--- src/rtl/ahb2gpio_pkg.sv ---
// -----------------------------------------------------------------------------
// ahb2gpio_pkg : register offsets, HSIZE encodings and byte-lane helpers
// Revision 1.0
// -----------------------------------------------------------------------------
`default_nettype none

package ahb2gpio_pkg;

  localparam logic [4:0] OFS_DOUT  = 5'h00;
  localparam logic [4:0] OFS_DIR   = 5'h04;
  localparam logic [4:0] OFS_DIN   = 5'h08;
  localparam logic [4:0] OFS_SET   = 5'h0C;
  localparam logic [4:0] OFS_CLR   = 5'h10;
  localparam logic [4:0] OFS_TGL   = 5'h14;
  localparam logic [4:0] OFS_IEN   = 5'h18;
  localparam logic [4:0] OFS_ISTAT = 5'h1C;

  localparam logic [2:0] HSIZE_BYTE = 3'd0;
  localparam logic [2:0] HSIZE_HALF = 3'd1;
  localparam logic [2:0] HSIZE_WORD = 3'd2;

  // Little-endian lane selection; unsupported sizes fall back to a full word.
  function automatic logic [3:0] lane_mask(input logic [2:0] size, input logic [1:0] addr);
    logic [3:0] m;
    case (size)
      HSIZE_BYTE: m = 4'b0001 << addr;
      HSIZE_HALF: m = addr[1] ? 4'b1100 : 4'b0011;
      default:    m = 4'b1111;
    endcase
    return m;
  endfunction

  function automatic logic [31:0] lane_bits(input logic [3:0] lanes);
    logic [31:0] b;
    b = '0;
    for (int i = 0; i < 4; i++) begin
      b[8*i +: 8] = {8{lanes[i]}};
    end
    return b;
  endfunction

endpackage

`default_nettype wire

--- src/rtl/gpio_sync.sv ---
// -----------------------------------------------------------------------------
// gpio_sync : multi-stage input synchroniser with rising-edge detect
// Revision 1.0
// -----------------------------------------------------------------------------
`default_nettype none

module gpio_sync #(
  parameter int WIDTH       = 16,
  parameter int SYNC_STAGES = 2
) (
  input  logic             clk,
  input  logic             rst_n,
  input  logic [WIDTH-1:0] pin_in,
  output logic [WIDTH-1:0] din,
  output logic [WIDTH-1:0] rise
);

  logic [WIDTH-1:0] stage [SYNC_STAGES];
  logic [WIDTH-1:0] din_d;

  always_ff @(posedge clk or negedge rst_n) begin
    if (!rst_n) begin
      for (int s = 0; s < SYNC_STAGES; s++) begin
        stage[s] <= '0;
      end
      din_d <= '0;
    end else begin
      stage[0] <= pin_in;
      for (int s = 1; s < SYNC_STAGES; s++) begin
        stage[s] <= stage[s-1];
      end
      din_d <= stage[SYNC_STAGES-1];
    end
  end

  assign din  = stage[SYNC_STAGES-1];
  assign rise = din & ~din_d;

endmodule

`default_nettype wire

--- src/rtl/ahb2gpio.sv ---
// -----------------------------------------------------------------------------
// ahb2gpio : zero-wait AHB-Lite GPIO slave with atomics and edge interrupts
// Revision 1.0
// -----------------------------------------------------------------------------
`default_nettype none

module ahb2gpio
  import ahb2gpio_pkg::*;
#(
  parameter int GPIO_W      = 16,
  parameter int SYNC_STAGES = 2
) (
  input  logic              HCLK,
  input  logic              HRESETn,
  input  logic              HSEL,
  input  logic              HREADY,
  input  logic [31:0]       HADDR,
  input  logic [1:0]        HTRANS,
  input  logic              HWRITE,
  input  logic [2:0]        HSIZE,
  input  logic [31:0]       HWDATA,
  output logic              HREADYOUT,
  output logic [31:0]       HRDATA,
  input  logic [GPIO_W-1:0] GPIO_IN,
  output logic [GPIO_W-1:0] GPIO_OUT,
  output logic [GPIO_W-1:0] GPIO_OE,
  output logic              GPIO_IRQ
);

  logic              sel_q;
  logic              write_q;
  logic [4:0]        addr_q;
  logic [1:0]        trans_q;
  logic [2:0]        size_q;

  logic [GPIO_W-1:0] dout, dir, ien, istat;
  logic [GPIO_W-1:0] dout_nx, dir_nx, ien_nx, istat_clr, istat_nx;
  logic [GPIO_W-1:0] din, rise;
  logic              irq;

  logic              wr_en;
  logic [2:0]        reg_idx;
  logic [31:0]       wr_mask32, wr_bits32;
  logic [GPIO_W-1:0] wr_mask, wr_bits;
  logic [31:0]       rdata;
  logic              unused_ok;

  always_ff @(posedge HCLK or negedge HRESETn) begin
    if (!HRESETn) begin
      sel_q   <= 1'b0;
      write_q <= 1'b0;
      addr_q  <= '0;
      trans_q <= '0;
      size_q  <= '0;
    end else if (HREADY) begin
      sel_q   <= HSEL;
      write_q <= HWRITE;
      addr_q  <= HADDR[4:0];
      trans_q <= HTRANS;
      size_q  <= HSIZE;
    end
  end

  gpio_sync #(
    .WIDTH       (GPIO_W),
    .SYNC_STAGES (SYNC_STAGES)
  ) u_sync (
    .clk    (HCLK),
    .rst_n  (HRESETn),
    .pin_in (GPIO_IN),
    .din    (din),
    .rise   (rise)
  );

  assign wr_en     = sel_q & write_q & trans_q[1];
  assign reg_idx   = addr_q[4:2];
  assign wr_mask32 = lane_bits(lane_mask(size_q, addr_q[1:0]));
  assign wr_bits32 = HWDATA & wr_mask32;
  assign wr_mask   = wr_mask32[GPIO_W-1:0];
  assign wr_bits   = wr_bits32[GPIO_W-1:0];

  // Unwritten lanes are zero in wr_bits, so SET/CLR/TGL/ISTAT use it directly.
  always_comb begin
    dout_nx   = dout;
    dir_nx    = dir;
    ien_nx    = ien;
    istat_clr = '0;
    if (wr_en) begin
      case (reg_idx)
        OFS_DOUT[4:2]:  dout_nx   = (dout & ~wr_mask) | wr_bits;
        OFS_DIR[4:2]:   dir_nx    = (dir & ~wr_mask) | wr_bits;
        OFS_SET[4:2]:   dout_nx   = dout | wr_bits;
        OFS_CLR[4:2]:   dout_nx   = dout & ~wr_bits;
        OFS_TGL[4:2]:   dout_nx   = dout ^ wr_bits;
        OFS_IEN[4:2]:   ien_nx    = (ien & ~wr_mask) | wr_bits;
        OFS_ISTAT[4:2]: istat_clr = wr_bits;
        default:        ;
      endcase
    end
  end

  // A fresh edge overrides a simultaneous write-1-to-clear.
  assign istat_nx = (istat & ~istat_clr) | rise;

  always_ff @(posedge HCLK or negedge HRESETn) begin
    if (!HRESETn) begin
      dout  <= '0;
      dir   <= '0;
      ien   <= '0;
      istat <= '0;
      irq   <= 1'b0;
    end else begin
      dout  <= dout_nx;
      dir   <= dir_nx;
      ien   <= ien_nx;
      istat <= istat_nx;
      irq   <= |(istat & ien);
    end
  end

  always_comb begin
    rdata = '0;
    case (reg_idx)
      OFS_DOUT[4:2], OFS_SET[4:2],
      OFS_CLR[4:2], OFS_TGL[4:2]: rdata[GPIO_W-1:0] = dout;
      OFS_DIR[4:2]:               rdata[GPIO_W-1:0] = dir;
      OFS_DIN[4:2]:               rdata[GPIO_W-1:0] = din;
      OFS_IEN[4:2]:               rdata[GPIO_W-1:0] = ien;
      OFS_ISTAT[4:2]:             rdata[GPIO_W-1:0] = istat;
      default:                    rdata = '0;
    endcase
  end

  assign HRDATA    = rdata;
  assign HREADYOUT = 1'b1;
  assign GPIO_OUT  = dout;
  assign GPIO_OE   = dir;
  assign GPIO_IRQ  = irq;

  assign unused_ok = &{1'b0, HADDR[31:5], wr_mask32, wr_bits32};

endmodule

`default_nettype wire

--- config.mk ---
export PLATFORM = ihp-sg13g2
export DESIGN_NAME = ahb2gpio
export DESIGN_NICKNAME = d
export VERILOG_FILES = /design/src/rtl/ahb2gpio_pkg.sv /design/src/rtl/gpio_sync.sv /design/src/rtl/ahb2gpio.sv
export SDC_FILE = /design/constraint.sdc
export NUM_CORES = 1
export LEC_CHECK = 0
export BUFFER_PORTS_ARGS = -buffer_cell sg13g2_buf_2
export CAP_MARGIN = 0
export CORE_MARGIN = 24
export CORE_UTILIZATION = 53
export CTS_BUF_LIST = sg13g2_buf_16
export DETAILED_ROUTE_END_ITERATION = 8
export GPL_ROUTABILITY_DRIVEN = 0
export GPL_TIMING_DRIVEN = 1
export PLACE_DENSITY = 0.89
export SLEW_MARGIN = 15
export SYNTH_ARGS = -nofsm -noshare
export SYNTH_HDL_FRONTEND = slang
export SYNTH_SLANG_ARGS = --single-unit
export TNS_END_PERCENT = 5
--- constraint.sdc ---
create_clock -name HCLK -period 1.35 [get_ports HCLK]
set_input_delay 0 -clock HCLK [delete_from_list [all_inputs] [get_ports HCLK]]
set_output_delay 0 -clock HCLK [all_outputs]
set_load 0.01 [all_outputs]
==> impl_table.tex, run 1 <==
\begin{tabular}{lr}
\hline
Metric & Value \\
\hline
\multicolumn{2}{l}{\textbf{Global route}} \\
\quad Global Route Usage Sum & between 10\% and 20\% \\
\quad GRT Residual Overflow & 0 \\
\quad Vias in the first global route & between 5,000 and 6,000 \\
\quad Layer carrying the most global-route usage & Metal2 \\
\quad Antenna violations before repair & 0 \\
\quad Pin count of the biggest net entering global routing & 17 \\
\quad Metal4 global-route usage & under 10\% \\
\quad First-pass GRT wire length & $\sim$43 mm \\
\quad Grt Metal2 use & between 20\% and 30\% \\
\quad Global-route Metal3 utilization & 16.2\% \\
\multicolumn{2}{l}{\textbf{Floorplan}} \\
\quad Number of top-level pins & 156 \\
\quad Initial standard-cell utilization of the core & a little under three fifths \\
\quad Placement row count & 35 \\
\quad Overall die area & between 30,000 and 40,000 sq um \\
\quad Vertical extent of the die & about 190 um \\
\quad Overall die width & 185 um \\
\quad Core region area & 18,100 sq um \\
\quad Number of well-tap cells placed & 0 \\
\multicolumn{2}{l}{\textbf{Yosys}} \\
\quad Sequential share of the synthesized area & approximately three fifths \\
\quad Synthesized instance count & 507 \\
\quad Post-synthesis cell type count & 23 \\
\quad Most frequent cells after synthesis & 124 x dfrbpq\_1, 59 x nand3\_1, 51 x mux2\_1 \\
\quad Dominant cells by area after synthesis & dfrbpq\_1 61\%, mux2\_1 9.3\%, nand3\_1 5.4\% \\
\quad Avg Inst Size Synth & 19.7 sq um \\
\quad Dominant cell type by area after synthesis & dfrbpq\_1 \\
\quad Fraction of synthesized cell area taken by the top area cell type & between 60\% and 70\% \\
\quad Mux share of post-synthesis cell area & under 10\% \\
\quad Warnings, synthesis & 1 \\
\quad Fraction of synthesized cell area in xor and xnor cells & less than 1\% \\
\quad Post-synthesis share of cell area spent on and, or, nand and nor gates & about an eighth \\
\quad Post-synthesis instance area & $\sim$10000 sq um \\
\quad Share of the synthesized area in compound gates (AO/OA/AOI/OAI) & under 10\% \\
\quad Number of flip-flops and latches in the synthesized netlist & around 120 \\
\quad Main combinational cell family by area after synthesis & simple AND/OR/NAND/NOR gates \\
\quad Main flop type after synthesis & dfrbpq\_1 \\
\quad Most common cell in the synthesized netlist & dfrbpq\_1 \\
\multicolumn{2}{l}{\textbf{Drt}} \\
\quad Initial DRC count & between 500 and 600 \\
\quad Remaining design rule violation count & 0 \\
\quad Aggregate routed wire length & approximately 31 mm \\
\quad Count of nets left with antenna violations after detail routing & 0 \\
\quad Wire per inst & $\sim$43 um \\
\quad Number of vias per cell after detailed routing & around 7.5 \\
\quad Number of optimization iterations in the first detailed-route pass & 5 \\
\quad Overall via count from detail\_route & between 5,000 and 6,000 \\
\multicolumn{2}{l}{\textbf{Timing}} \\
\quad Worst setup skew after layout & between 15 and 20 ps \\
\quad Final-report setup violation count & 6 \\
\quad Final period util & 102\% \\
\quad Final Max Slew Viols & 0 \\
\quad Worst slew margin relative to its limit & between 80 and 90\% \\
\quad Final count of hold timing violations & 0 \\
\quad Slew @ Worst Pin & around 370 ps \\
\quad Max frequency & roughly 730 MHz \\
\quad Final worst path period need & approximately 1400 ps \\
\quad Number of max-fanout violations in the final report & 1 \\
\quad Smallest setup slack after layout & -24.5 ps \\
\quad RSZ-0062 raised after global routing & yes \\
\quad Min Hold Slack & about 180 ps \\
\multicolumn{2}{l}{\textbf{CTS}} \\
\quad Master cell of the clock root buffer & buf\_16 \\
\quad Maximum level of the CTS H-tree & 5 \\
\quad Maximum buffer depth of the clock tree & 3 \\
\quad Clock Pin Slew Worst Setup and Hold Paths & $\sim$20 ps \\
\quad CTS tree & done \\
\quad Insertion delay to the later sink of the worst-skew pair & 290 ps \\
\quad Number of sinks driven by the clock tree & 124 \\
\quad Inserted Clock Buffers & 49 \\
\multicolumn{2}{l}{\textbf{Setup path}} \\
\quad Largest driver fanout on the critical path & 7 \\
\quad CP startpoint kind & register \\
\quad Setup slack, reg-to-reg & -20 ps \\
\quad Destination of the worst register-to-register timing path & GPIO\_OUT[1] \\
\quad Critical path data arrival time & approximately 1500 ps \\
\quad Depth of the most critical reg-to-reg path & 7 \\
\quad Kind of critical path & register to register \\
\quad Reg-to-Reg Start & addr\_q[2] \\
\quad Critical Path RT & 1480 ps \\
\quad Sort of element at the end of the critical path & register \\
\multicolumn{2}{l}{\textbf{Placed design}} \\
\quad Port Buffer Count & 94 \\
\quad Standard cell area after detailed placement & approximately 11,000 sq um \\
\quad DPL Wire Length & 16.5 mm \\
\quad Dpl cells & about 630 \\
\multicolumn{2}{l}{\textbf{Hold path}} \\
\quad Hold Path Class & primary input to register \\
\quad WHS Path Cells & 2 \\
\quad Hold Path Origin & GPIO\_IN[5] \\
\quad Hold worst-path end & u\_sync.stage[21] \\
\multicolumn{2}{l}{\textbf{Finish}} \\
\quad Final Net Count & approximately 820 \\
\quad Synthesis-to-finish area growth & 41.7\% \\
\quad Post-route non-filler standard cell count & 736 \\
\quad Antenna diode count & 0 \\
\quad Summed area of non-filler cells in the final layout & between 10,000 and 15,000 sq um \\
\quad Fraction of layout instances using a drive strength above 1 & between 20\% and 30\% \\
\multicolumn{2}{l}{\textbf{Power and ir drop}} \\
\quad Overall Power & about 15,000 uW \\
\quad Portion of total power attributed to the clock network & 47.7\% \\
\quad P\_sw & between 3000 and 4000 uW \\
\quad Power Internal & 11,600 uW \\
\quad Max rail drop VDD & slightly below 10 mV \\
\quad Total power divided by cell area & 1040 nW/um\^{}2 \\
\quad Portion of total power attributed to combinational logic & between 10\% and 20\% \\
\quad Switching power share of the total & roughly a fifth \\
\quad Reported leakage power & approximately 0.42 uW \\
\quad Reg power frac & about two fifths \\
\multicolumn{2}{l}{\textbf{Run status}} \\
\quad Violations in the final reports & fanout limit, setup timing \\
\quad Outcome & finished with violations \\
\multicolumn{2}{l}{\textbf{Run}} \\
\quad Max cap viols & 0 \\
\hline
\end{tabular}
[power by group through the flow]
stage | clock [uW] | sequential, uW | combinational, uW
2_1_floorplan | 0 | 5830 | 759
3_3_place_gp | 0 | 5840 | 1390
3_5_place_dp | 0 | 5870 | 1450
4_1_cts | 6970 | 5870 | 1620
5_1_grt | 7210 | 5970 | 1910
6_report | 7040 | 5930 | 1790
[metal layers]
metal,routed length (um),up-vias
Metal5,288,-
Metal1,-,2311
Metal2,13700,2566
Metal4,5360,55
Metal3,12100,584
[critical path, stage by stage, from the launching register on]
cell      delay, ps
dfrbpq_2        190
nor2b_2         140
xnor2_1         180
buf_1           120
and3_2          210
buf_1           110
mux2_1          110
nand4_1         160
[worst max path at each step]
stage	startpoint	end	slack (ps)	cells past startpoint
6_report	addr_q[2]	GPIO_OUT[1]	-20	7
5_1_grt	addr_q[2]	GPIO_OUT[7]	-110	7
4_1_cts	addr_q[4]	HRDATA[11]	-20	7
3_5_place_dp	addr_q[2]	GPIO_OUT[13]	70	7
3_3_place_gp	addr_q[0]	GPIO_OUT[7]	140	6
2_1_floorplan	addr_q[2]	GPIO_OUT[6]	160	9
[logic make-up (layout without fill, tap and decap cells)]
| family | after synthesis | in the layout |
|---|---|---|
| and+or+nand+nor | 147 | 147 |
| DFF | 124 | 124 |
| buffers and inverters | 100 | 314 |
| AOI/OAI and AO/OA | 82 | 82 |
| muxes | 51 | 51 |
| other | 2 | 17 |
| xor gates and xnor gates | 1 | 1 |
[flip-flops by register name, summed over array words and instances, names as in the netlist, 3 cells and up]
name	count
GPIO_OE	16
istat	16
addr_q	5
u_sync.stage	16
ien	16
size_q	3
u_sync.din_d	16
GPIO_OUT	16
u_sync.din	16
[cell usage in the layout, fill, tap and decap left out, drive strengths merged]
| cell type | n |
|---|---|
| or2 | 1 |
| nand4 | 26 |
| nand2 | 29 |
| dlygate4sd3 | 48 |
| inv | 52 |
| dfrbpq | 124 |
| buf | 214 |
| xnor2 | 1 |
| nor2 | 11 |
| nand2b | 1 |
| nor2b | 6 |
| tiehi | 1 |
| o21ai | 34 |
| and2 | 10 |
| tielo | 16 |
| a22oi | 48 |
| nand3 | 59 |
| mux2 | 51 |
| and3 | 4 |
[timing repair]
item                                    4_1_cts  5_1_grt
endpoints found under the setup margin       27       40
hold buffers                                 48        0
gates resized for setup                      18       19
endpoints found under the hold margin        71        0
pin swaps                                     1        4
setup buffers                                 0       10
[layout make-up]
type	count	area, sq um
Timing Repair Buffer	213	2310
Clock buffer	49	2220
Inverter	48	261
Clock inverter	4	21.8
Multi-Input combinational cell	281	3120
Tie cell	17	123
Sequential cell	124	6080
Fill cell	570	3960
[through the flow]
step / setup TNS, ps / setup WS (ps) / util, %
global route: -1330 / -110 / 78.1
global placement: 0 / 144 / 60.3
floorplan: 0 / 163 / -
detailed placement: 0 / 66.5 / 60.3
CTS: -20.3 / -20.3 / 77.2
finish: -51.5 / -24.5 / 78.1
Power figures use the tool's default switching activity.
==> run 2: changes to the inputs <==
--- a/config.mk
+++ b/config.mk
@@ -14,6 +14,7 @@
 export GPL_ROUTABILITY_DRIVEN = 0
 export GPL_TIMING_DRIVEN = 1
 export PLACE_DENSITY = 0.89
+export RECOVER_POWER = 100
 export SLEW_MARGIN = 15
 export SYNTH_ARGS = -nofsm -noshare
 export SYNTH_HDL_FRONTEND = slang
==> run 2 against run 1 <==
Compared with the run above: the flow still finishes with violations (fanout limit, setup timing); sequential power is essentially flat; via count grew 1.8%; non-clock buffer count is the same; fmax grew 1.1%; sequential share of layout area grew 0.16 points; setup slack gained 16 ps; first-iteration DRC count shrank 5.1%; critical path type is now register to output pin; wire length shrank 0.25%; register-to-register slack gained 20 ps; clock-buffer cell count is the same; flip-flop and latch count is the same; largest cell class unchanged; cell count is the same.
==> impl_table.tex, run 2 (synthesized netlist as in run 1, its figures left out) <==
\begin{tabular}{lr}
\hline
Metric & Value \\
\hline
\multicolumn{2}{l}{\textbf{Run status}} \\
\quad Outcome & finished with violations \\
\quad Violations in the final reports & fanout limit, setup timing \\
\multicolumn{2}{l}{\textbf{Finish}} \\
\quad Synthesis-to-finish area growth & 41.2\% \\
\quad Final Net Count & 824 (unchanged) \\
\quad Most common cell after layout, fill and taps aside & dfrbpq\_1 \\
\quad Most used cells in the layout excluding fill and tap cells & 122 x dfrbpq\_1, 86 x buf\_2, 66 x buf\_1 \\
\quad Fraction of layout instances using a drive strength above 1 & 21.5\% (-2.9 points) \\
\quad Fraction of the core area covered by cells at the end of the flow & 77.8\% (-0.29 points) \\
\quad Antenna diode count & 0 (unchanged) \\
\quad Count of fill cells added during filler insertion & 590 (+3.5\%) \\
\multicolumn{2}{l}{\textbf{Drt}} \\
\quad Number of vias per cell after detailed routing & 7.63 (+1.8\%) \\
\quad Wire per inst & 42.7 um (-0.25\%) \\
\quad Number of optimization iterations in the first detailed-route pass & 5 (unchanged) \\
\quad Remaining design rule violation count & 0 (unchanged) \\
\quad Aggregate routed wire length & 31.4 mm (-0.25\%) \\
\quad Initial DRC count & 500 (-5.1\%) \\
\quad Count of nets left with antenna violations after detail routing & 0 (unchanged) \\
\quad Overall via count from detail\_route & 5,614 (+1.8\%) \\
\multicolumn{2}{l}{\textbf{Floorplan}} \\
\quad Initial standard-cell utilization of the core & 55.1\% (unchanged) \\
\quad Core region area & 18,100 sq um (unchanged) \\
\quad Number of top-level pins & 156 (unchanged) \\
\quad Overall die width & 185 um (unchanged) \\
\quad Placement row count & 35 (unchanged) \\
\quad Number of well-tap cells placed & 0 (unchanged) \\
\quad Overall die area & 34,300 sq um (unchanged) \\
\quad Vertical extent of the die & 185 um (unchanged) \\
\multicolumn{2}{l}{\textbf{CTS}} \\
\quad Insertion delay to the later sink of the worst-skew pair & 290 ps (about the same) \\
\quad Number of sinks driven by the clock tree & 124 (unchanged) \\
\quad Clock Pin Slew Worst Setup and Hold Paths & 20 ps (about the same) \\
\quad Master cell of the clock root buffer & buf\_16 \\
\quad Maximum buffer depth of the clock tree & 3 (unchanged) \\
\quad Inserted Clock Buffers & 49 (unchanged) \\
\quad CTS tree & done \\
\quad Maximum level of the CTS H-tree & 5 (unchanged) \\
\multicolumn{2}{l}{\textbf{Timing}} \\
\quad Final worst path period need & 1360 ps (-15.6 ps) \\
\quad Final-report setup violation count & 2 (-4) \\
\quad Number of max-fanout violations in the final report & 1 (unchanged) \\
\quad Max frequency & 736 MHz (+1.1\%) \\
\quad Smallest setup slack after layout & -8.97 ps (+15.6 ps) \\
\quad Final period util & 101\% (-1.2 points) \\
\quad Worst slew margin relative to its limit & 85.8\% (+0.43 points) \\
\quad Final count of hold timing violations & 0 (unchanged) \\
\quad Final Max Slew Viols & 0 (unchanged) \\
\quad Slew @ Worst Pin & 355 ps (-10.7 ps) \\
\quad Min Hold Slack & 177 ps (+1.16 ps) \\
\quad Worst setup skew after layout & 13.5 ps (-2.05 ps) \\
\quad RSZ-0062 raised after global routing & yes \\
\multicolumn{2}{l}{\textbf{Setup path}} \\
\quad Setup slack, reg-to-reg & 0 ps (+20 ps) \\
\quad Critical Path RT & 1350 ps (-130 ps) \\
\quad Destination of the worst register-to-register timing path & ien[10] \\
\quad Reg-to-Reg Start & addr\_q[4] \\
\quad Depth of the most critical reg-to-reg path & 7 (unchanged) \\
\quad Sort of element at the end of the critical path & output pin \\
\quad Largest driver fanout on the critical path & 6 (-1) \\
\quad Critical path data arrival time & 1360 ps (-140 ps) \\
\quad CP startpoint kind & register \\
\quad Kind of critical path & register to output pin \\
\multicolumn{2}{l}{\textbf{Power and ir drop}} \\
\quad Overall Power & 14,700 uW (-0.27\%) \\
\quad Total power divided by cell area & 1040 nW/um\^{}2 (+0.11\%) \\
\quad Reported leakage power & 0.418 uW (-0.28\%) \\
\quad Max rail drop VDD & 9.89 mV (-0.16\%) \\
\multicolumn{2}{l}{\textbf{Hold path}} \\
\quad Hold Path Class & primary input to register \\
\quad WHS Path Cells & 2 (unchanged) \\
\quad Hold Path Origin & GPIO\_IN[5] \\
\quad Hold worst-path end & u\_sync.stage[21] \\
\multicolumn{2}{l}{\textbf{Placed design}} \\
\quad DPL Wire Length & 16.5 mm (unchanged) \\
\quad Port Buffer Count & 94 (unchanged) \\
\multicolumn{2}{l}{\textbf{Global route}} \\
\quad First-pass GRT wire length & 42.8 mm (unchanged) \\
\quad Pin count of the biggest net entering global routing & 17 (unchanged) \\
\quad Global Route Usage Sum & 11.5\% (unchanged) \\
\quad Vias in the first global route & 5,387 (unchanged) \\
\quad GRT Residual Overflow & 0 (unchanged) \\
\quad Antenna violations before repair & 0 (unchanged) \\
\multicolumn{2}{l}{\textbf{Run}} \\
\quad Max cap viols & 0 (unchanged) \\
\hline
\end{tabular}
## run 2: cell count changes in the layout (fill, tap and decap cells not counted)
cell,change
buf_1,+21
buf_2,-20
buf_8,-1
## run 2: timing repair
action                                  in CTS  in global routing
setup buffers                                0                 10
resized for setup                           18                 19
pin swaps                                    1                  4
hold buffers                                48                  0
endpoints found under the hold margin       71                  0
endpoints found under the setup margin      27                 40
## run 2: final cells by class
| class | count | area [sq um] | area share, % |
|---|---|---|---|
| tie | 17 | 123 | 0.876 |
| multi-input combinational | 281 | 3120 | 22.1 |
| inverter | 48 | 261 | 1.86 |
| clock inverter | 4 | 21.8 | 0.155 |
| timing repair buffer | 213 | 2260 | 16.0 |
| sequential | 124 | 6080 | 43.2 |
| clock buffer | 49 | 2220 | 15.8 |
## run 2: worst max-delay path, stage by stage, from the launching register on
cell and delay [ps]:
dfrbpq_2 190, nor2b_2 120, nor2b_2 170, buf_1 240, a22oi_1 150, nand3_1 100, buf_2 100
## run 2: layer usage
layer / wire length (um) / share of wire, % / GRT usage (%) / vias to the layer above
Metal5: 380 / 1.2 / 0 / -
Metal4: 5400 / 17 / 3.22 / 76
Metal3: 12000 / 38 / 16.2 / 617
Metal2: 13700 / 44 / 28.5 / 2615
Metal1: - / - / - / 2306
## run 2: metrics by stage
step / setup TNS [ps] / std cells / area [sq um] / worst slack [ps]
2_1_floorplan: 0 / 522 / 10100 / 163
3_3_place_gp: 0 / 625 / 10900 / 144
3_5_place_dp: 0 / 625 / 10900 / 66.5
4_1_cts: -20.3 / 726 / 14000 / -20.3
5_1_grt: -1330 / 736 / 14100 / -110
6_report: -9.73 / 736 / 14100 / -8.97
## run 2: worst max-delay path by stage
| stage | slack, ps | from | depth (start not counted) | to |
|---|---|---|---|---|
| 6_report | -9 | addr_q[2] | 6 | HRDATA[14] |
| 5_1_grt | -110 | addr_q[2] | 7 | GPIO_OUT[7] |
| 4_1_cts | -20 | addr_q[4] | 7 | HRDATA[11] |
| 3_5_place_dp | 70 | addr_q[2] | 7 | GPIO_OUT[13] |
| 3_3_place_gp | 140 | addr_q[0] | 6 | GPIO_OUT[7] |
| 2_1_floorplan | 160 | addr_q[2] | 9 | GPIO_OUT[6] |
## run 2: where the power goes
group	total (uW)	internal [uW]	switching, uW
Combinational	1750	780	970
Sequential	5930	5530	395
Clock	7040	5260	1780
Total	14700	11600	3150
==> run 3: changes to the inputs <==
--- a/config.mk
+++ b/config.mk
@@ -7,8 +7,10 @@
 export LEC_CHECK = 0
 export BUFFER_PORTS_ARGS = -buffer_cell sg13g2_buf_2
 export CAP_MARGIN = 0
+export CELL_PAD_IN_SITES_DETAIL_PLACEMENT = 1
+export CELL_PAD_IN_SITES_GLOBAL_PLACEMENT = 1
 export CORE_MARGIN = 24
-export CORE_UTILIZATION = 53
+export CORE_UTILIZATION = 43
 export CTS_BUF_LIST = sg13g2_buf_16
 export DETAILED_ROUTE_END_ITERATION = 8
 export GPL_ROUTABILITY_DRIVEN = 0
==> run 3 against run 2 <==
Compared with the run above: the flow still finishes with violations (fanout limit, setup timing); combinational power fell by 4%; highest routed layer unchanged; global-route usage fell by 1.4 points; critical path type is now register to register; critical endpoint is now GPIO_OUT[14]; clock skew fell by 5.6 ps; largest power group unchanged.
==> impl_table.tex, run 3 (synthesized netlist as in run 1, its figures left out) <==
\begin{tabular}{lr}
\hline
Metric & Value \\
\hline
\multicolumn{2}{l}{\textbf{CTS}} \\
\quad Insertion delay to the later sink of the worst-skew pair & 290 ps (about the same) \\
\quad Master cell of the clock root buffer & buf\_16 \\
\quad Number of sinks driven by the clock tree & 124 (unchanged) \\
\quad Inserted Clock Buffers & 49 (unchanged) \\
\quad Maximum level of the CTS H-tree & 5 (unchanged) \\
\quad Clock Pin Slew Worst Setup and Hold Paths & 20 ps (about the same) \\
\quad CTS tree & done \\
\quad Maximum buffer depth of the clock tree & 3 (unchanged) \\
\multicolumn{2}{l}{\textbf{Timing}} \\
\quad Final count of hold timing violations & 0 (unchanged) \\
\quad Slew @ Worst Pin & 311 ps (-44.3 ps) \\
\quad Final Max Slew Viols & 0 (unchanged) \\
\quad RSZ-0062 raised after global routing & yes \\
\quad Worst setup skew after layout & 7.86 ps (-5.61 ps) \\
\quad Final worst path period need & 1480 ps (+121 ps) \\
\quad Post-Route Setup TNS & -405 ps (-395 ps) \\
\quad Worst slew margin relative to its limit & 87.6\% (+1.8 points) \\
\quad Smallest setup slack after layout & -130 ps (-121 ps) \\
\quad Final period util & 110\% (+8.9 points) \\
\quad Final-report setup violation count & 8 (+6) \\
\quad Number of max-fanout violations in the final report & 1 (unchanged) \\
\quad Max frequency & 676 MHz (-8.2\%) \\
\multicolumn{2}{l}{\textbf{Drt}} \\
\quad Count of nets left with antenna violations after detail routing & 0 (unchanged) \\
\quad Remaining design rule violation count & 0 (unchanged) \\
\quad Number of vias per cell after detailed routing & 7.07 (-7.4\%) \\
\quad Length of routed Metal4 wiring & 2.79 mm (-48\%) \\
\quad Number of optimization iterations in the first detailed-route pass & 4 (-1) \\
\quad Aggregate routed wire length & 31.3 mm (-0.37\%) \\
\quad Initial DRC count & 501 (+0.20\%) \\
\quad Wire per inst & 42.5 um (-0.37\%) \\
\quad Routed Metal3 length & 11.9 mm (-0.12\%) \\
\quad Overall via count from detail\_route & 5,201 (-7.4\%) \\
\quad Routed Metal2 length & 16.5 mm (+21\%) \\
\multicolumn{2}{l}{\textbf{Floorplan}} \\
\quad Overall die width & 200 um (+8.2\%) \\
\quad Core region area & 22,400 sq um (+24\%) \\
\quad Initial standard-cell utilization of the core & 44.5\% (-11 points) \\
\quad Vertical extent of the die & 200 um (+8.2\%) \\
\quad Placement row count & 39 (+11\%) \\
\quad Overall die area & 40,100 sq um (+17\%) \\
\quad Number of well-tap cells placed & 0 (unchanged) \\
\quad Number of top-level pins & 156 (unchanged) \\
\multicolumn{2}{l}{\textbf{Run status}} \\
\quad Outcome & finished with violations \\
\quad Violations in the final reports & fanout limit, setup timing \\
\multicolumn{2}{l}{\textbf{Global route}} \\
\quad GRT Residual Overflow & 0 (unchanged) \\
\quad Global Route Usage Sum & 10.2\% (-1.4 points) \\
\quad Vias in the first global route & 5,300 (-1.6\%) \\
\quad First-pass GRT wire length & 44.6 mm (+4.0\%) \\
\quad Pin count of the biggest net entering global routing & 17 (unchanged) \\
\quad Antenna violations before repair & 0 (unchanged) \\
\multicolumn{2}{l}{\textbf{Placed design}} \\
\quad DPL Wire Length & 18.5 mm (+12\%) \\
\quad Port Buffer Count & 94 (unchanged) \\
\multicolumn{2}{l}{\textbf{Finish}} \\
\quad Final Net Count & 824 (unchanged) \\
\quad Antenna diode count & 0 (unchanged) \\
\quad Most common cell after layout, fill and taps aside & dfrbpq\_1 \\
\quad Fraction of the core area covered by cells at the end of the flow & 62.5\% (-15 points) \\
\quad Most used cells in the layout excluding fill and tap cells & 122 x dfrbpq\_1, 83 x buf\_1, 75 x buf\_2 \\
\quad Synthesis-to-finish area growth & 40.5\% \\
\quad Fraction of layout instances using a drive strength above 1 & 19.6\% (-1.9 points) \\
\multicolumn{2}{l}{\textbf{Hold path}} \\
\quad WHS Path Cells & 2 (unchanged) \\
\quad Hold Path Origin & GPIO\_IN[7] \\
\quad Hold Path Class & primary input to register \\
\quad Hold worst-path end & u\_sync.stage[23] \\
\multicolumn{2}{l}{\textbf{Setup path}} \\
\quad Kind of critical path & register to register \\
\quad Reg-to-Reg Start & size\_q[0] \\
\quad Depth of the most critical reg-to-reg path & 6 (-1) \\
\quad Critical Path RT & 1510 ps (+160 ps) \\
\quad Setup slack, reg-to-reg & -130 ps (-130 ps) \\
\quad Destination of the worst register-to-register timing path & GPIO\_OUT[14] \\
\quad CP startpoint kind & register \\
\quad Sort of element at the end of the critical path & register \\
\quad Critical path data arrival time & 1640 ps (+280 ps) \\
\quad Largest driver fanout on the critical path & 8 (+2) \\
\multicolumn{2}{l}{\textbf{Power and ir drop}} \\
\quad Reported leakage power & 0.590 uW (+41\%) \\
\quad Total power divided by cell area & 1050 nW/um\^{}2 (about the same) \\
\quad Max rail drop VDD & 11.5 mV (+16\%) \\
\multicolumn{2}{l}{\textbf{Run}} \\
\quad Max cap viols & 0 (unchanged) \\
\hline
\end{tabular}
==> run 3: report_power, final <==
group / switching [uW] / internal (uW)
sequential: 374 / 5530
combinational: 944 / 734
clock: 1810 / 5260
total: 3130 / 11500
==> run 3: layer usage <==
| layer | track usage, % | vias up | share of wire [%] |
|---|---|---|---|
| Metal4 | 1.07 | 8 | 8.9 |
| Metal2 | 26.8 | 2543 | 53 |
| Metal3 | 14.4 | 338 | 38 |
| Metal5 | 0 | - | 0.23 |
| Metal1 | - | 2312 | - |
==> run 3: critical path: stages, from the launching register on <==
cell,delay (ps)
dfrbpq_1,210
nor2_1,70
o21ai_1,270
and3_1,320
buf_4,200
nand3_1,190
nand4_1,100
==> run 3: per-stage QoR <==
step	instances	total power, uW	setup slack (ps)	hold WS, ps	cell area [sq um]
after floorplan	522	6590	163	32.2	10100
after global placement	626	7250	19.0	90.9	10900
after detailed placement	626	7370	-56.2	91.5	10900
after CTS	732	14500	-103	155	14000
after global routing	736	15000	-178	155	14000
final	736	14600	-130	179	14000
==> run 3: area by class of cell <==
cell class                      count  area, sq um
Fill cell                        1304         8420
Sequential cell                   124         6080
Multi-Input combinational cell    281         3120
Clock buffer                       49         2220
Timing Repair Buffer              213         2180
Inverter                           48          261
Tie cell                           17          123
Clock inverter                      4         21.8
==> run 3: timing repair <==
action                     CTS  global route
setup endpoints to repair   38            70
setup buffers                6             4
hold buffers                47             0
resized for setup           11            20
pin swaps                    1             1
hold endpoints to repair    72             0
==> run 3: how the worst max path moves through the flow <==
| stage | start | endpoint | cells past startpoint |
|---|---|---|---|
| detailed placement | addr_q[4] | GPIO_OUT[4] | 6 |
| finish | size_q[0] | GPIO_OUT[14] | 6 |
| global placement | addr_q[2] | GPIO_OUT[7] | 6 |
| global route | size_q[0] | GPIO_OUT[14] | 6 |
| floorplan | addr_q[2] | GPIO_OUT[6] | 9 |
| CTS | addr_q[0] | ien[2] | 5 |
